$ cat config.mk
export PLATFORM = asap7
export DESIGN_NAME = hold_stable_tx
export DESIGN_NICKNAME = d
export VERILOG_FILES = /design/src/rtl/hold_stable_pkg.sv /design/src/rtl/hold_stable_fifo.sv /design/src/rtl/hold_stable_tx.sv
export SDC_FILE = /design/constraint.sdc
export NUM_CORES = 1
export LEC_CHECK = 0
export ABC_AREA = 1
export BUFFER_PORTS_ARGS = -buffer_cell BUFx2_ASAP7_75t_R
export CORE_MARGIN = 1.5
export CORE_UTILIZATION = 63
export CORNER = TC
export CTS_CLUSTER_SIZE = 28
export DETAILED_ROUTE_END_ITERATION = 7
export PLACE_DENSITY = 0.92
export REMOVE_ABC_BUFFERS = 1
export SYNTH_ARGS = -nofsm -noshare
export SYNTH_HDL_FRONTEND = slang
export SYNTH_SLANG_ARGS = --single-unit
$ cat constraint.sdc
# times in ps, capacitances in fF
create_clock -name clk -period 700 [get_ports clk]
set_input_delay 35 -clock clk [delete_from_list [all_inputs] [get_ports clk]]
set_output_delay 35 -clock clk [all_outputs]
set_load 0.5 [all_outputs]
$ cat src/rtl/hold_stable_pkg.sv
// Shared types and default sizing for the hold-stable valid/ready transmitter.
package hold_stable_pkg;

  typedef enum logic {IDLE, PRESENT} tx_state_e;

  localparam int unsigned DEF_WIDTH   = 8;
  localparam int unsigned DEF_DEPTH   = 4;
  localparam int unsigned DEF_STALL_W = 8;

endpackage

$ cat src/rtl/hold_stable_fifo.sv
// Producer-side FIFO: storage, wrapping pointers, occupancy level and registered full flag.
module hold_stable_fifo
  import hold_stable_pkg::*;
#(
  parameter int unsigned WIDTH = DEF_WIDTH,
  parameter int unsigned DEPTH = DEF_DEPTH
) (
  input  logic                     clk,
  input  logic                     rst_n,
  input  logic                     wr_en,
  input  logic [WIDTH-1:0]         wr_data,
  input  logic                     pop,
  output logic [WIDTH-1:0]         rd_data,
  output logic [$clog2(DEPTH):0]   level,
  output logic                     full
);

  localparam int unsigned AW = $clog2(DEPTH);
  localparam int unsigned LW = AW + 1;
  localparam logic [LW-1:0] DEPTH_L = LW'(DEPTH);

  logic [WIDTH-1:0] mem [DEPTH];
  logic [AW-1:0]    wr_ptr;
  logic [AW-1:0]    rd_ptr;
  logic [LW-1:0]    level_next;
  logic             push;

  // Gated on the registered full only, so a same-cycle pop never admits a write.
  assign push    = wr_en && !full;
  assign rd_data = mem[rd_ptr];

  always_comb begin
    level_next = level;
    if (push && !pop)
      level_next = level + LW'(1);
    else if (!push && pop)
      level_next = level - LW'(1);
  end

  always_ff @(posedge clk) begin
    if (push)
      mem[wr_ptr] <= wr_data;
  end

  always_ff @(posedge clk or negedge rst_n) begin
    if (!rst_n) begin
      wr_ptr <= '0;
      rd_ptr <= '0;
      level  <= '0;
      full   <= 1'b0;
    end else begin
      if (push)
        wr_ptr <= wr_ptr + AW'(1);
      if (pop)
        rd_ptr <= rd_ptr + AW'(1);
      level <= level_next;
      full  <= (level_next == DEPTH_L);
    end
  end

endmodule

$ cat src/rtl/hold_stable_tx.sv
// Valid/ready transmitter holding out_valid/out_data stable until accepted.
// Define HOLD_STABLE_ASSERT_EN to compile the embedded interface assertions.
module hold_stable_tx
  import hold_stable_pkg::*;
#(
  parameter int unsigned WIDTH   = DEF_WIDTH,
  parameter int unsigned DEPTH   = DEF_DEPTH,
  parameter int unsigned STALL_W = DEF_STALL_W
) (
  input  logic                     clk,
  input  logic                     rst_n,
  input  logic                     wr_en,
  input  logic [WIDTH-1:0]         wr_data,
  output logic                     full,
  output logic                     overflow,
  output logic                     out_valid,
  output logic [WIDTH-1:0]         out_data,
  input  logic                     out_ready,
  output logic [$clog2(DEPTH):0]   level,
  output logic [STALL_W-1:0]       stall_cnt
);

  tx_state_e        state;
  logic [WIDTH-1:0] head;
  logic             pop;

  // Pop whenever the output register is empty or being emptied this edge.
  assign pop = ((state == IDLE) || out_ready) && (level != '0);

  hold_stable_fifo #(
    .WIDTH (WIDTH),
    .DEPTH (DEPTH)
  ) u_fifo (
    .clk     (clk),
    .rst_n   (rst_n),
    .wr_en   (wr_en),
    .wr_data (wr_data),
    .pop     (pop),
    .rd_data (head),
    .level   (level),
    .full    (full)
  );

  always_ff @(posedge clk or negedge rst_n) begin
    if (!rst_n) begin
      state     <= IDLE;
      out_valid <= 1'b0;
      out_data  <= '0;
      stall_cnt <= '0;
    end else begin
      case (state)
        IDLE: begin
          stall_cnt <= '0;
          if (pop) begin
            out_data  <= head;
            out_valid <= 1'b1;
            state     <= PRESENT;
          end
        end
        PRESENT: begin
          if (out_ready) begin
            stall_cnt <= '0;
            if (pop) begin
              out_data <= head;
            end else begin
              out_valid <= 1'b0;
              state     <= IDLE;
            end
          end else if (stall_cnt != '1) begin
            stall_cnt <= stall_cnt + STALL_W'(1);
          end
        end
        default: begin
          state     <= IDLE;
          out_valid <= 1'b0;
        end
      endcase
    end
  end

  always_ff @(posedge clk or negedge rst_n) begin
    if (!rst_n)
      overflow <= 1'b0;
    else if (wr_en && full)
      overflow <= 1'b1;
  end

`ifdef HOLD_STABLE_ASSERT_EN
  a_hold_stable: assert property (@(posedge clk) disable iff (!rst_n)
      out_valid && !out_ready |=> out_valid && $stable(out_data))
    $info("%0t a_hold_stable pass", $time);
  else
    $error("%0t a_hold_stable fail", $time);

  a_full_level: assert property (@(posedge clk) disable iff (!rst_n)
      full |-> level == ($clog2(DEPTH)+1)'(DEPTH))
    $info("%0t a_full_level pass", $time);
  else
    $error("%0t a_full_level fail", $time);

  a_valid_known: assert property (@(posedge clk) disable iff (!rst_n)
      !(out_valid === 1'bx))
    $info("%0t a_valid_known pass", $time);
  else
    $error("%0t a_valid_known fail", $time);
`else
`endif

endmodule

==> results.json, run 1 <==
{
  "cp.required_ps": 740,
  "firstDrtPassIters": 3,
  "nNetsFinal": 388,
  "cpPeakStageDelay_ps": 100,
  "grt_pass1_vias": 2573,
  "syn_area_um2": 41.98,
  "vias": 2626,
  "dp_slack_ps": 377.7,
  "cts_max_level": 3,
  "outcome": "completed",
  "worstMarginPinSlew_ps": 248.9,
  "avgViaCountPerCell": 5.982,
  "fmax_mhz": 3059,
  "mostFrequentLayoutCell": "BUFx2",
  "fin_ws_ps": 373.1,
  "clk_pin_slew_ps": 31,
  "synth_seq_area_share_pct": 46.61,
  "end_kind": "flip-flop",
  "avgSynthCellArea_um2": 0.1358,
  "place.gp.congestion": 0.5372,
  "yosysWarnings": 1,
  "cp-start-kind": "flip-flop",
  "slew_violations": 0,
  "fin_crit_sh_pct": 46.70,
  "area_growth_pct": 15.25,
  "cts_tree": "done",
  "ant_nets": 0,
  "maxCapViolCount": 0,
  "synth_top_cell_by_area": "DFFASRHQNx1",
  "p_leak_nw": 34.25,
  "boundaryPins": 34,
  "grt.overflow.total": 0,
  "worst-setup-path-type": "flip-flop to flip-flop",
  "cts.sinks": 59,
  "clk_latency_ps": 61,
  "std_cell_rows": 29,
  "core_region_area_um2": 63.42,
  "fp.dieW_um": 11.16,
  "layout_common_cells": "BUFx2, INVx1, NAND2x1",
  "yosys-top-cells-area": "DFFASRHQNx1, DFFHQNx1, NAND2x1",
  "hold_path.class": "input port to asynchronous set/reset pin",
  "antenna-diode-count": 0,
  "drive_above_1_share_pct": 29.66,
  "setup_viol": 0,
  "synthCells": 309,
  "hold_ws_ps": 2.274,
  "ys_seq_elements": 59,
  "dp_hpwl_um": 481.2,
  "cts_resized": 0,
  "start_util_pct": 66.18,
  "die_h_um": 11.16,
  "power_density_nw_per_um2": 10130,
  "ff2ff_path_depth": 5,
  "fin_tns_setup_ps": 0,
  "clockBufferDepth": 2,
  "cts_hold_buf": 10,
  "fin_worst_skew_ps": 5.666,
  "critical_path.max_fanout": 14,
  "grtUsageTotal_pct": 6.875,
  "finalHoldViolCount": 0,
  "relSlewSlack_pct": 22.22,
  "synthDistinctLibCells": 27,
  "fp.dieArea_um2": 124.6,
  "cts_made_buffers": 9,
  "root_buffer": "BUFx2",
  "arrival_ps": 367,
  "grt_max_degree": 31,
  "rsz0062_at_grt": "no",
  "cts_setup_buffers": 0,
  "yosysTopAreaCellShare_pct": 24.38,
  "routedWlPerCell_um": 1.494,
  "drtIter0Drc": 69,
  "crit_chain": "AND2x4 > AOI21x1 > NAND2x1 > OA22x2 > OAI21x1",
  "drt-total-wl_um": 656,
  "grt_pass1_wl_um": 1128,
  "drc": 0,
  "vdd_drop_max_mv": 2.536,
  "io_buffers": 33,
  "period_needed_ps": 326.9,
  "crit_slowest_cell": "DFFASRHQNx1"
}
routing by layer:
metal | wire [um] | vias up | track usage [%]
M7 | 0 | - | 0
M1 | - | 1079 | -
M3 | 322 | 106 | 13.84
M5 | 22 | 0 | 2.567
M6 | 0 | 0 | 0
M2 | 269 | 1417 | 14.92
M4 | 42 | 24 | 2.130
flip-flops by register name, summed over array words and instances, names as in the netlist, 2 cells and up:
| register | cells |
|---|---|
| u_fifo.level | 3 |
| out_data | 8 |
| stall_cnt | 8 |
| u_fifo.wr_ptr | 2 |
| u_fifo.rd_ptr | 2 |
| u_fifo.mem | 32 |
cells by family (layout without fill, tap and decap cells):
kind of cell / Yosys count / count (layout) / share of synthesized area [%]
xor+xnor: 7 / 7 / 2.675
flops: 59 / 59 / 46.61
compound gates: 85 / 85 / 21.05
other cells: 1 / 27 / 0.1042
buf+inv: 61 / 107 / 8.163
simple gates: 96 / 96 / 21.40
critical path, delay by kind of cell, from the launching register on:
family	cells	cell delay, ps
compound gates	3	110
flops	1	100
simple gates	2	92
per-stage QoR:
stage | area, um2 | total power, mW | util [%] | cells
2_1_floorplan | 41.86 | 0.3820 | - | 322
3_3_place_gp | 45.96 | 0.4140 | 72.46 | 413
3_5_place_dp | 45.96 | 0.4182 | 72.46 | 413
4_1_cts | 48.38 | 0.4916 | 76.28 | 439
5_1_grt | 48.38 | 0.5080 | 76.28 | 439
6_report | 48.38 | 0.4899 | 76.28 | 439
synth_stat cells:
master       instances
OR3x1                6
BUFx4f               4
DFFASRHQNx1         27
OAI22x1              1
NOR2x2               2
DFFHQNx1            32
AND3x1               3
OA22x2               3
NAND3x1              4
INVx4                1
BUFx2                4
INVx1               45
NAND2x1             45
TIEHIx1              1
INVx2                2
AND2x2               2
XOR2x2               7
OA21x2              34
BUFx3                4
BUFx6f               1
AO221x1              1
OAI21x1             10
NAND2x2              1
AOI21x1             11
AO21x1              25
AND2x4               2
NOR2x1              31
power breakdown:
part           internal [mW]  switching [mW]
clock                 0.0391          0.0364
combinational          0.109          0.0996
sequential             0.166          0.0397
total                  0.314           0.176
worst paths after layout:
path                                                start  slack (ps)                  endpoint
worst max-delay path            u_fifo.level[0]$_DFF_PN0_         373   out_data[0]$_DFFE_PN0P_
worst min-delay path                                rst_n           2  stall_cnt[4]$_DFFE_PN0P_
worst max register to register  u_fifo.level[0]$_DFF_PN0_         373   out_data[0]$_DFFE_PN0P_
worst min register to register   stall_cnt[7]$_DFFE_PN0P_          56  stall_cnt[6]$_DFFE_PN0P_
max in group asynchronous                           rst_n         661   out_data[1]$_DFFE_PN0P_
min in group clk                                out_ready           7  stall_cnt[7]$_DFFE_PN0P_
final cells by class:
class                      count  area [um2]
multi-input combinational    188       18.94
tie                           27       1.181
tap                           58       1.691
sequential                    59       19.57
clock buffer                  14       1.545
timing repair buffer          43       3.135
inverter                      48       2.172
fill                         331       15.05
clock inverter                 2      0.1458
No activity file was read; power rests on OpenSTA's default activity.
==> run 2, diff against run 1 <==
--- a/config.mk
+++ b/config.mk
@@ -5,14 +5,14 @@
 export SDC_FILE = /design/constraint.sdc
 export NUM_CORES = 1
 export LEC_CHECK = 0
-export ABC_AREA = 1
+export ABC_AREA = 0
 export BUFFER_PORTS_ARGS = -buffer_cell BUFx2_ASAP7_75t_R
 export CORE_MARGIN = 1.5
-export CORE_UTILIZATION = 63
+export CORE_UTILIZATION = 58
 export CORNER = TC
 export CTS_CLUSTER_SIZE = 28
 export DETAILED_ROUTE_END_ITERATION = 7
-export PLACE_DENSITY = 0.92
+export PLACE_DENSITY = 0.87
 export REMOVE_ABC_BUFFERS = 1
 export SYNTH_ARGS = -nofsm -noshare
 export SYNTH_HDL_FRONTEND = slang
==> constraint.sdc (replaced) <==
# times in ps, capacitances in fF
create_clock -name clk -period 330 [get_ports clk]
set_input_delay 16.5 -clock clk [delete_from_list [all_inputs] [get_ports clk]]
set_output_delay 16.5 -clock clk [all_outputs]
set_load 0.5 [all_outputs]
==> results.json, run 2 <==
{
  "relSlewSlack_pct": 53.02,
  "end_kind": "flip-flop",
  "grt.overflow.total": 0,
  "yosysTopAreaCellShare_pct": 25.45,
  "maxCapViolCount": 0,
  "area_growth_pct": 18.35,
  "p_leak_nw": 34.02,
  "cp.required_ps": 389,
  "largest_reg_flops": 32,
  "reg_top3": "u_fifo.mem (32), out_data (8), stall_cnt (8)",
  "rsz0062_at_grt": "no",
  "power_density_nw_per_um2": 22230,
  "fp.dieW_um": 11.33,
  "boundaryPins": 34,
  "outcome": "completed",
  "fillCellCount": 344,
  "root_buffer": "BUFx2",
  "finalHoldViolCount": 0,
  "core_region_area_um2": 66.92,
  "synthArstFlopShare_pct": 45.76,
  "avgSynthCellArea_um2": 0.1359,
  "std_cell_rows": 30,
  "grtUsageTotal_pct": 6.971,
  "yosys-top-cells-area": "DFFASRHQNx1, DFFHQNx1, NAND2x1",
  "firstDrtPassIters": 4,
  "clk_pin_slew_ps": 31,
  "synth_top_cell_by_area": "DFFASRHQNx1",
  "grt_pass1_vias": 2482,
  "synth_common_cells": "INVx1, NAND2x1, DFFHQNx1",
  "ys_seq_elements": 59,
  "drtIter0Drc": 63,
  "nNetsFinal": 386,
  "clk_latency_ps": 62,
  "fin_crit_sh_pct": 79.00,
  "grt.busiest_layer": "M2",
  "hold_path.class": "input port to flip-flop",
  "cts_max_level": 3,
  "drt-total-wl_um": 689,
  "vias": 2704,
  "drive_above_1_share_pct": 37.20,
  "drc": 0,
  "mostFrequentLayoutCell": "BUFx2",
  "cts_made_buffers": 9,
  "period_needed_ps": 260.7,
  "multi_input_comb_area_um2": 17.10,
  "place.gp.congestion": 0.5176,
  "cts_setup_buffers": 0,
  "setup_viol": 0,
  "synthDistinctLibCells": 28,
  "dp_hpwl_um": 452.8,
  "synthCells": 296,
  "cp-start-kind": "flip-flop",
  "slew_violations": 0,
  "worst-setup-path-type": "flip-flop to flip-flop",
  "routedWlPerCell_um": 1.569,
  "arrival_ps": 320,
  "yosysWarnings": 1,
  "grt_pass1_wl_um": 1125,
  "io_buffers": 33,
  "clockBufferDepth": 2,
  "fin_worst_skew_ps": 5.644,
  "dominantRegCellSynth": "DFFHQNx1",
  "antenna-diode-count": 0,
  "die_h_um": 11.33,
  "critical_path.max_fanout": 16,
  "vdd_drop_max_mv": 4.766,
  "layout_common_cells": "BUFx2, INVx1, NAND2x1",
  "grt_max_degree": 34,
  "use_m3_pct": 14.17,
  "grtUsagem4_pct": 2.554,
  "avgViaCountPerCell": 6.159,
  "hold_ws_ps": 7.712,
  "cts_resized": 0,
  "fp.dieArea_um2": 128.3,
  "register_area_um2": 19.57,
  "worstMarginPinSlew_ps": 150.3,
  "cts.sinks": 59,
  "syn_area_um2": 40.21,
  "synth_seq_area_share_pct": 48.66,
  "fin_tns_setup_ps": 0,
  "regMostFlops": "u_fifo.mem",
  "yosysMostFrequentCell": "INVx1",
  "ant_nets": 0,
  "gr-usage-m2_pct": 14.46,
  "cts_tree": "done",
  "start_util_pct": 60.09,
  "fmax_mhz": 3836
}
## run 2: stage by stage
stage | area [um2] | std cells | utilization (%) | setup slack, ps | power (mW)
3_5_place_dp | 44.19 | 399 | 66.03 | 77.51 | 0.9036
6_report | 47.59 | 439 | 71.11 | 69.31 | 1.058
3_3_place_gp | 44.19 | 399 | 66.03 | 88.09 | 0.8929
2_1_floorplan | 39.77 | 303 | - | 59.07 | 0.8210
4_1_cts | 47.59 | 439 | 71.11 | 70.62 | 1.060
5_1_grt | 47.59 | 439 | 71.11 | 59.06 | 1.094
## run 2: per-layer routing
layer	wire length [um]	vias to the layer above
M7	0	-
M6	0	0
M5	24	0
M4	61	31
M3	347	142
M2	256	1447
M1	-	1084
## run 2: final cells by class
type,count,share of cell area (%)
Sequential cell,59,41.12
Multi-Input combinational cell,173,35.94
Timing Repair Buffer,60,9.283
Inverter,44,4.044
Tap cell,60,3.676
Clock buffer,14,3.156
Tie cell,27,2.482
Clock inverter,2,0.3064
## run 2: power breakdown
group / switching [mW] / internal (mW)
clock: 0.0778 / 0.0783
combinational: 0.202 / 0.260
sequential: 0.0764 / 0.363
## run 2: final timing paths
check / endpoint / slack [ps] / depth (start not counted) / from
max in group asynchronous: stall_cnt[3]$_DFFE_PN0P_ / 283 / 4 / rst_n
worst min register to register: out_valid$_DFFE_PN0P_ / 61 / 1 / out_valid$_DFFE_PN0P_
min in group asynchronous: overflow$_DFFE_PN0P_ / 15 / 4 / rst_n
worst max-delay path: u_fifo.mem[1][3]$_DFFE_PP_ / 69 / 4 / u_fifo.wr_ptr[0]$_DFFE_PN0P_
worst max register to register: u_fifo.mem[1][3]$_DFFE_PP_ / 69 / 4 / u_fifo.wr_ptr[0]$_DFFE_PN0P_
worst min-delay path: state$_DFF_PN0_ / 8 / 4 / out_ready
## run 2: critical path: stages, from the launching register on
cell         delay (ps)
DFFASRHQNx1          76
INVx1                25
AND4x1               94
NOR2x1               31
AO21x1               29
## run 2: cell families (layout without fill, tap and decap cells)
family          Yosys count  in the layout  share of synthesized area, %
xor+xnor                  8              8                         3.191
other cells               1             27                        0.1088
compound gates           74             74                         19.25
buf+inv                  63            120                         8.702
flops                    59             59                         48.66
simple gates             91             91                         20.09
## run 2: what timing repair did
action | 4_1_cts | 5_1_grt
hold buffers | 24 | 0
endpoints found under the setup margin | 0 | 0
endpoints found under the hold margin | 65 | 0
==> run 3, diff against run 2 <==
--- a/config.mk
+++ b/config.mk
@@ -5,10 +5,10 @@
 export SDC_FILE = /design/constraint.sdc
 export NUM_CORES = 1
 export LEC_CHECK = 0
-export ABC_AREA = 0
+export ABC_AREA = 1
 export BUFFER_PORTS_ARGS = -buffer_cell BUFx2_ASAP7_75t_R
 export CORE_MARGIN = 1.5
-export CORE_UTILIZATION = 58
+export CORE_UTILIZATION = 59
 export CORNER = TC
 export CTS_CLUSTER_SIZE = 28
 export DETAILED_ROUTE_END_ITERATION = 7
==> constraint.sdc (replaced) <==
# times in ps, capacitances in fF
create_clock -name clk -period 240 [get_ports clk]
set_input_delay 12 -clock clk [delete_from_list [all_inputs] [get_ports clk]]
set_output_delay 12 -clock clk [all_outputs]
set_load 0.5 [all_outputs]
==> results.json, run 3 (synthesized netlist as in run 1, its figures left out) <==
{
  "outcome": "completed",
  "core_region_area_um2": 67.80,
  "start_util_pct": 61.91,
  "cts_tree": "done",
  "holdCritStartpoint": "wr_en",
  "cp.required_ps": 286,
  "area_growth_pct": 24.73,
  "ff2ff_path_depth": 7,
  "root_buffer": "BUFx2",
  "wl_m2_um": 277,
  "r2r_setup_slack_ps": 6,
  "largest_reg_flops": 32,
  "min_to": "overflow$_DFFE_PN0P_",
  "grt_pass1_vias": 2775,
  "vias": 2862,
  "clk_pin_slew_ps": 29,
  "maxCapViolCount": 0,
  "hold_path.class": "input port to flip-flop",
  "clk_latency_ps": 60,
  "cpLargestDelayFamily": "flip-flops",
  "p_leak_nw": 39.76,
  "fp.dieW_um": 11.43,
  "rr_endpoint": "u_fifo.level[1]$_DFF_PN0_",
  "clockBufferDepth": 2,
  "wl_m3_um": 372,
  "rsz0062_at_grt": "yes",
  "dp_hpwl_um": 514.7,
  "setup_viol": 0,
  "grt_max_degree": 28,
  "antenna-diode-count": 0,
  "drtIter0Drc": 44,
  "routedWlPerCell_um": 1.519,
  "vdd_drop_max_mv": 6.353,
  "nNetsFinal": 429,
  "min_path_cells": 4,
  "boundaryPins": 34,
  "slew_violations": 0,
  "reg_top3": "u_fifo.mem (32), out_data (8), stall_cnt (8)",
  "worst-path-buf-inv": 2,
  "firstDrtPassIters": 2,
  "grt_pass1_wl_um": 1225,
  "end_kind": "flip-flop",
  "fmax_mhz": 4276,
  "period_needed_ps": 233.9,
  "cts.sinks": 59,
  "fin_worst_skew_ps": 5.737,
  "relSlewSlack_pct": 62.44,
  "finalHoldViolCount": 0,
  "ant_nets": 0,
  "layout_common_cells": "BUFx2, INVx1, NAND2x1",
  "cp-start-kind": "flip-flop",
  "crit_slowest_cell": "DFFASRHQNx1",
  "avgViaCountPerCell": 5.938,
  "power_density_nw_per_um2": 28750,
  "route.m4.wl_um": 62,
  "crit_chain": "BUFx6f > BUFx6f > NAND3x1 > AOI21x1 > NAND2x1 > AOI21x1 > NOR2x2",
  "cts_made_buffers": 9,
  "mostFrequentLayoutCell": "BUFx2",
  "arrival_ps": 280,
  "worstMarginPinSlew_ps": 120.2,
  "std_cell_rows": 30,
  "fin_crit_sh_pct": 97.44,
  "worst_r2r_startpoint": "u_fifo.level[0]$_DFF_PN0_",
  "regMostFlops": "u_fifo.mem",
  "fin_tns_setup_ps": 0,
  "grtUsageTotal_pct": 6.996,
  "grt.overflow.total": 0,
  "worst-setup-path-type": "flip-flop to flip-flop",
  "fp.dieArea_um2": 130.7,
  "drc": 0,
  "power.total_mw": 1.505,
  "drive_above_1_share_pct": 36.97,
  "die_h_um": 11.43,
  "cts_max_level": 3,
  "io_buffers": 33,
  "drt-total-wl_um": 732,
  "place.gp.congestion": 0.5624,
  "critical_path.max_fanout": 5,
  "cpPeakStageDelay_ps": 72
}
run 3: changes by cell type in the layout (fill, tap and decap cells not counted), sizes merged, moves of 7 or more:
cell,change
OR3,-8
OA211,-20
NOR2,+14
OA21,+7
XNOR2,-7
BUF,+26
AOI21,+10
run 3: power by group:
group | internal (mW) | switching [mW] | total (mW)
registers | 0.486 | 0.0812 | 0.567
logic | 0.388 | 0.352 | 0.740
clock network | 0.0991 | 0.0991 | 0.198
total | 0.973 | 0.532 | 1.51
run 3: tightest hold or removal path, delay by kind of cell:
kind	cells	cell delay [ps]
compound gates	1	19
buf+inv	3	54
run 3: repair_timing:
action | 4_1_cts | 5_1_grt
endpoints found under the setup margin | 1 | 5
pin swaps | 0 | 5
hold buffers | 23 | 0
setup buffers | 1 | 10
gates resized for setup | 0 | 2
hold endpoints to repair | 62 | 0
run 3: layer usage:
layer,part of all wire [%],GRT usage (%),vias up
M1,-,-,1161
M2,38,14.84,1528
M3,51,14.46,149
M4,8.5,2.271,24
M5,2.7,2.497,0
M6,0,0,0
M7,0,0,-
run 3: stage by stage:
| step | hold WS (ps) | cell area [um2] | setup WS, ps | std cells | util, % |
|---|---|---|---|---|---|
| CTS | 3.504 | 51.25 | 0.9828 | 472 | 75.59 |
| floorplan | -9.163 | 41.86 | -60.67 | 322 | - |
| global placement | 34.66 | 47.97 | 7.713 | 432 | 70.75 |
| finish | 6.538 | 52.36 | 6.143 | 482 | 77.23 |
| detailed placement | 35.76 | 47.97 | 2.297 | 432 | 70.75 |
| global route | 3.164 | 52.36 | -1.323 | 482 | 77.23 |
run 3: how the worst max path moves through the flow:
stage / start / slack, ps / endpoint / cells after the start
after floorplan: u_fifo.level[0]$_DFF_PN0_ / -61 / out_data[0]$_DFFE_PN0P_ / 5
after global placement: u_fifo.level[0]$_DFF_PN0_ / 8 / u_fifo.full$_DFF_PN0_ / 8
after detailed placement: state$_DFF_PN0_ / 2 / u_fifo.rd_ptr[1]$_DFFE_PN0P_ / 5
after CTS: state$_DFF_PN0_ / 1 / u_fifo.rd_ptr[1]$_DFFE_PN0P_ / 5
after global routing: u_fifo.level[0]$_DFF_PN0_ / -1 / u_fifo.level[1]$_DFF_PN0_ / 7
final: u_fifo.level[0]$_DFF_PN0_ / 6 / u_fifo.level[1]$_DFF_PN0_ / 7
run 3: final cells by class:
type	count	area, um2
flip-flops and latches	59	19.57
multi-input cells	188	19.06
well taps	60	1.750
clock buffers	16	1.516
inverters	48	2.172
tie cells	27	1.181
fillers	329	15.44
repair buffers	84	7.115
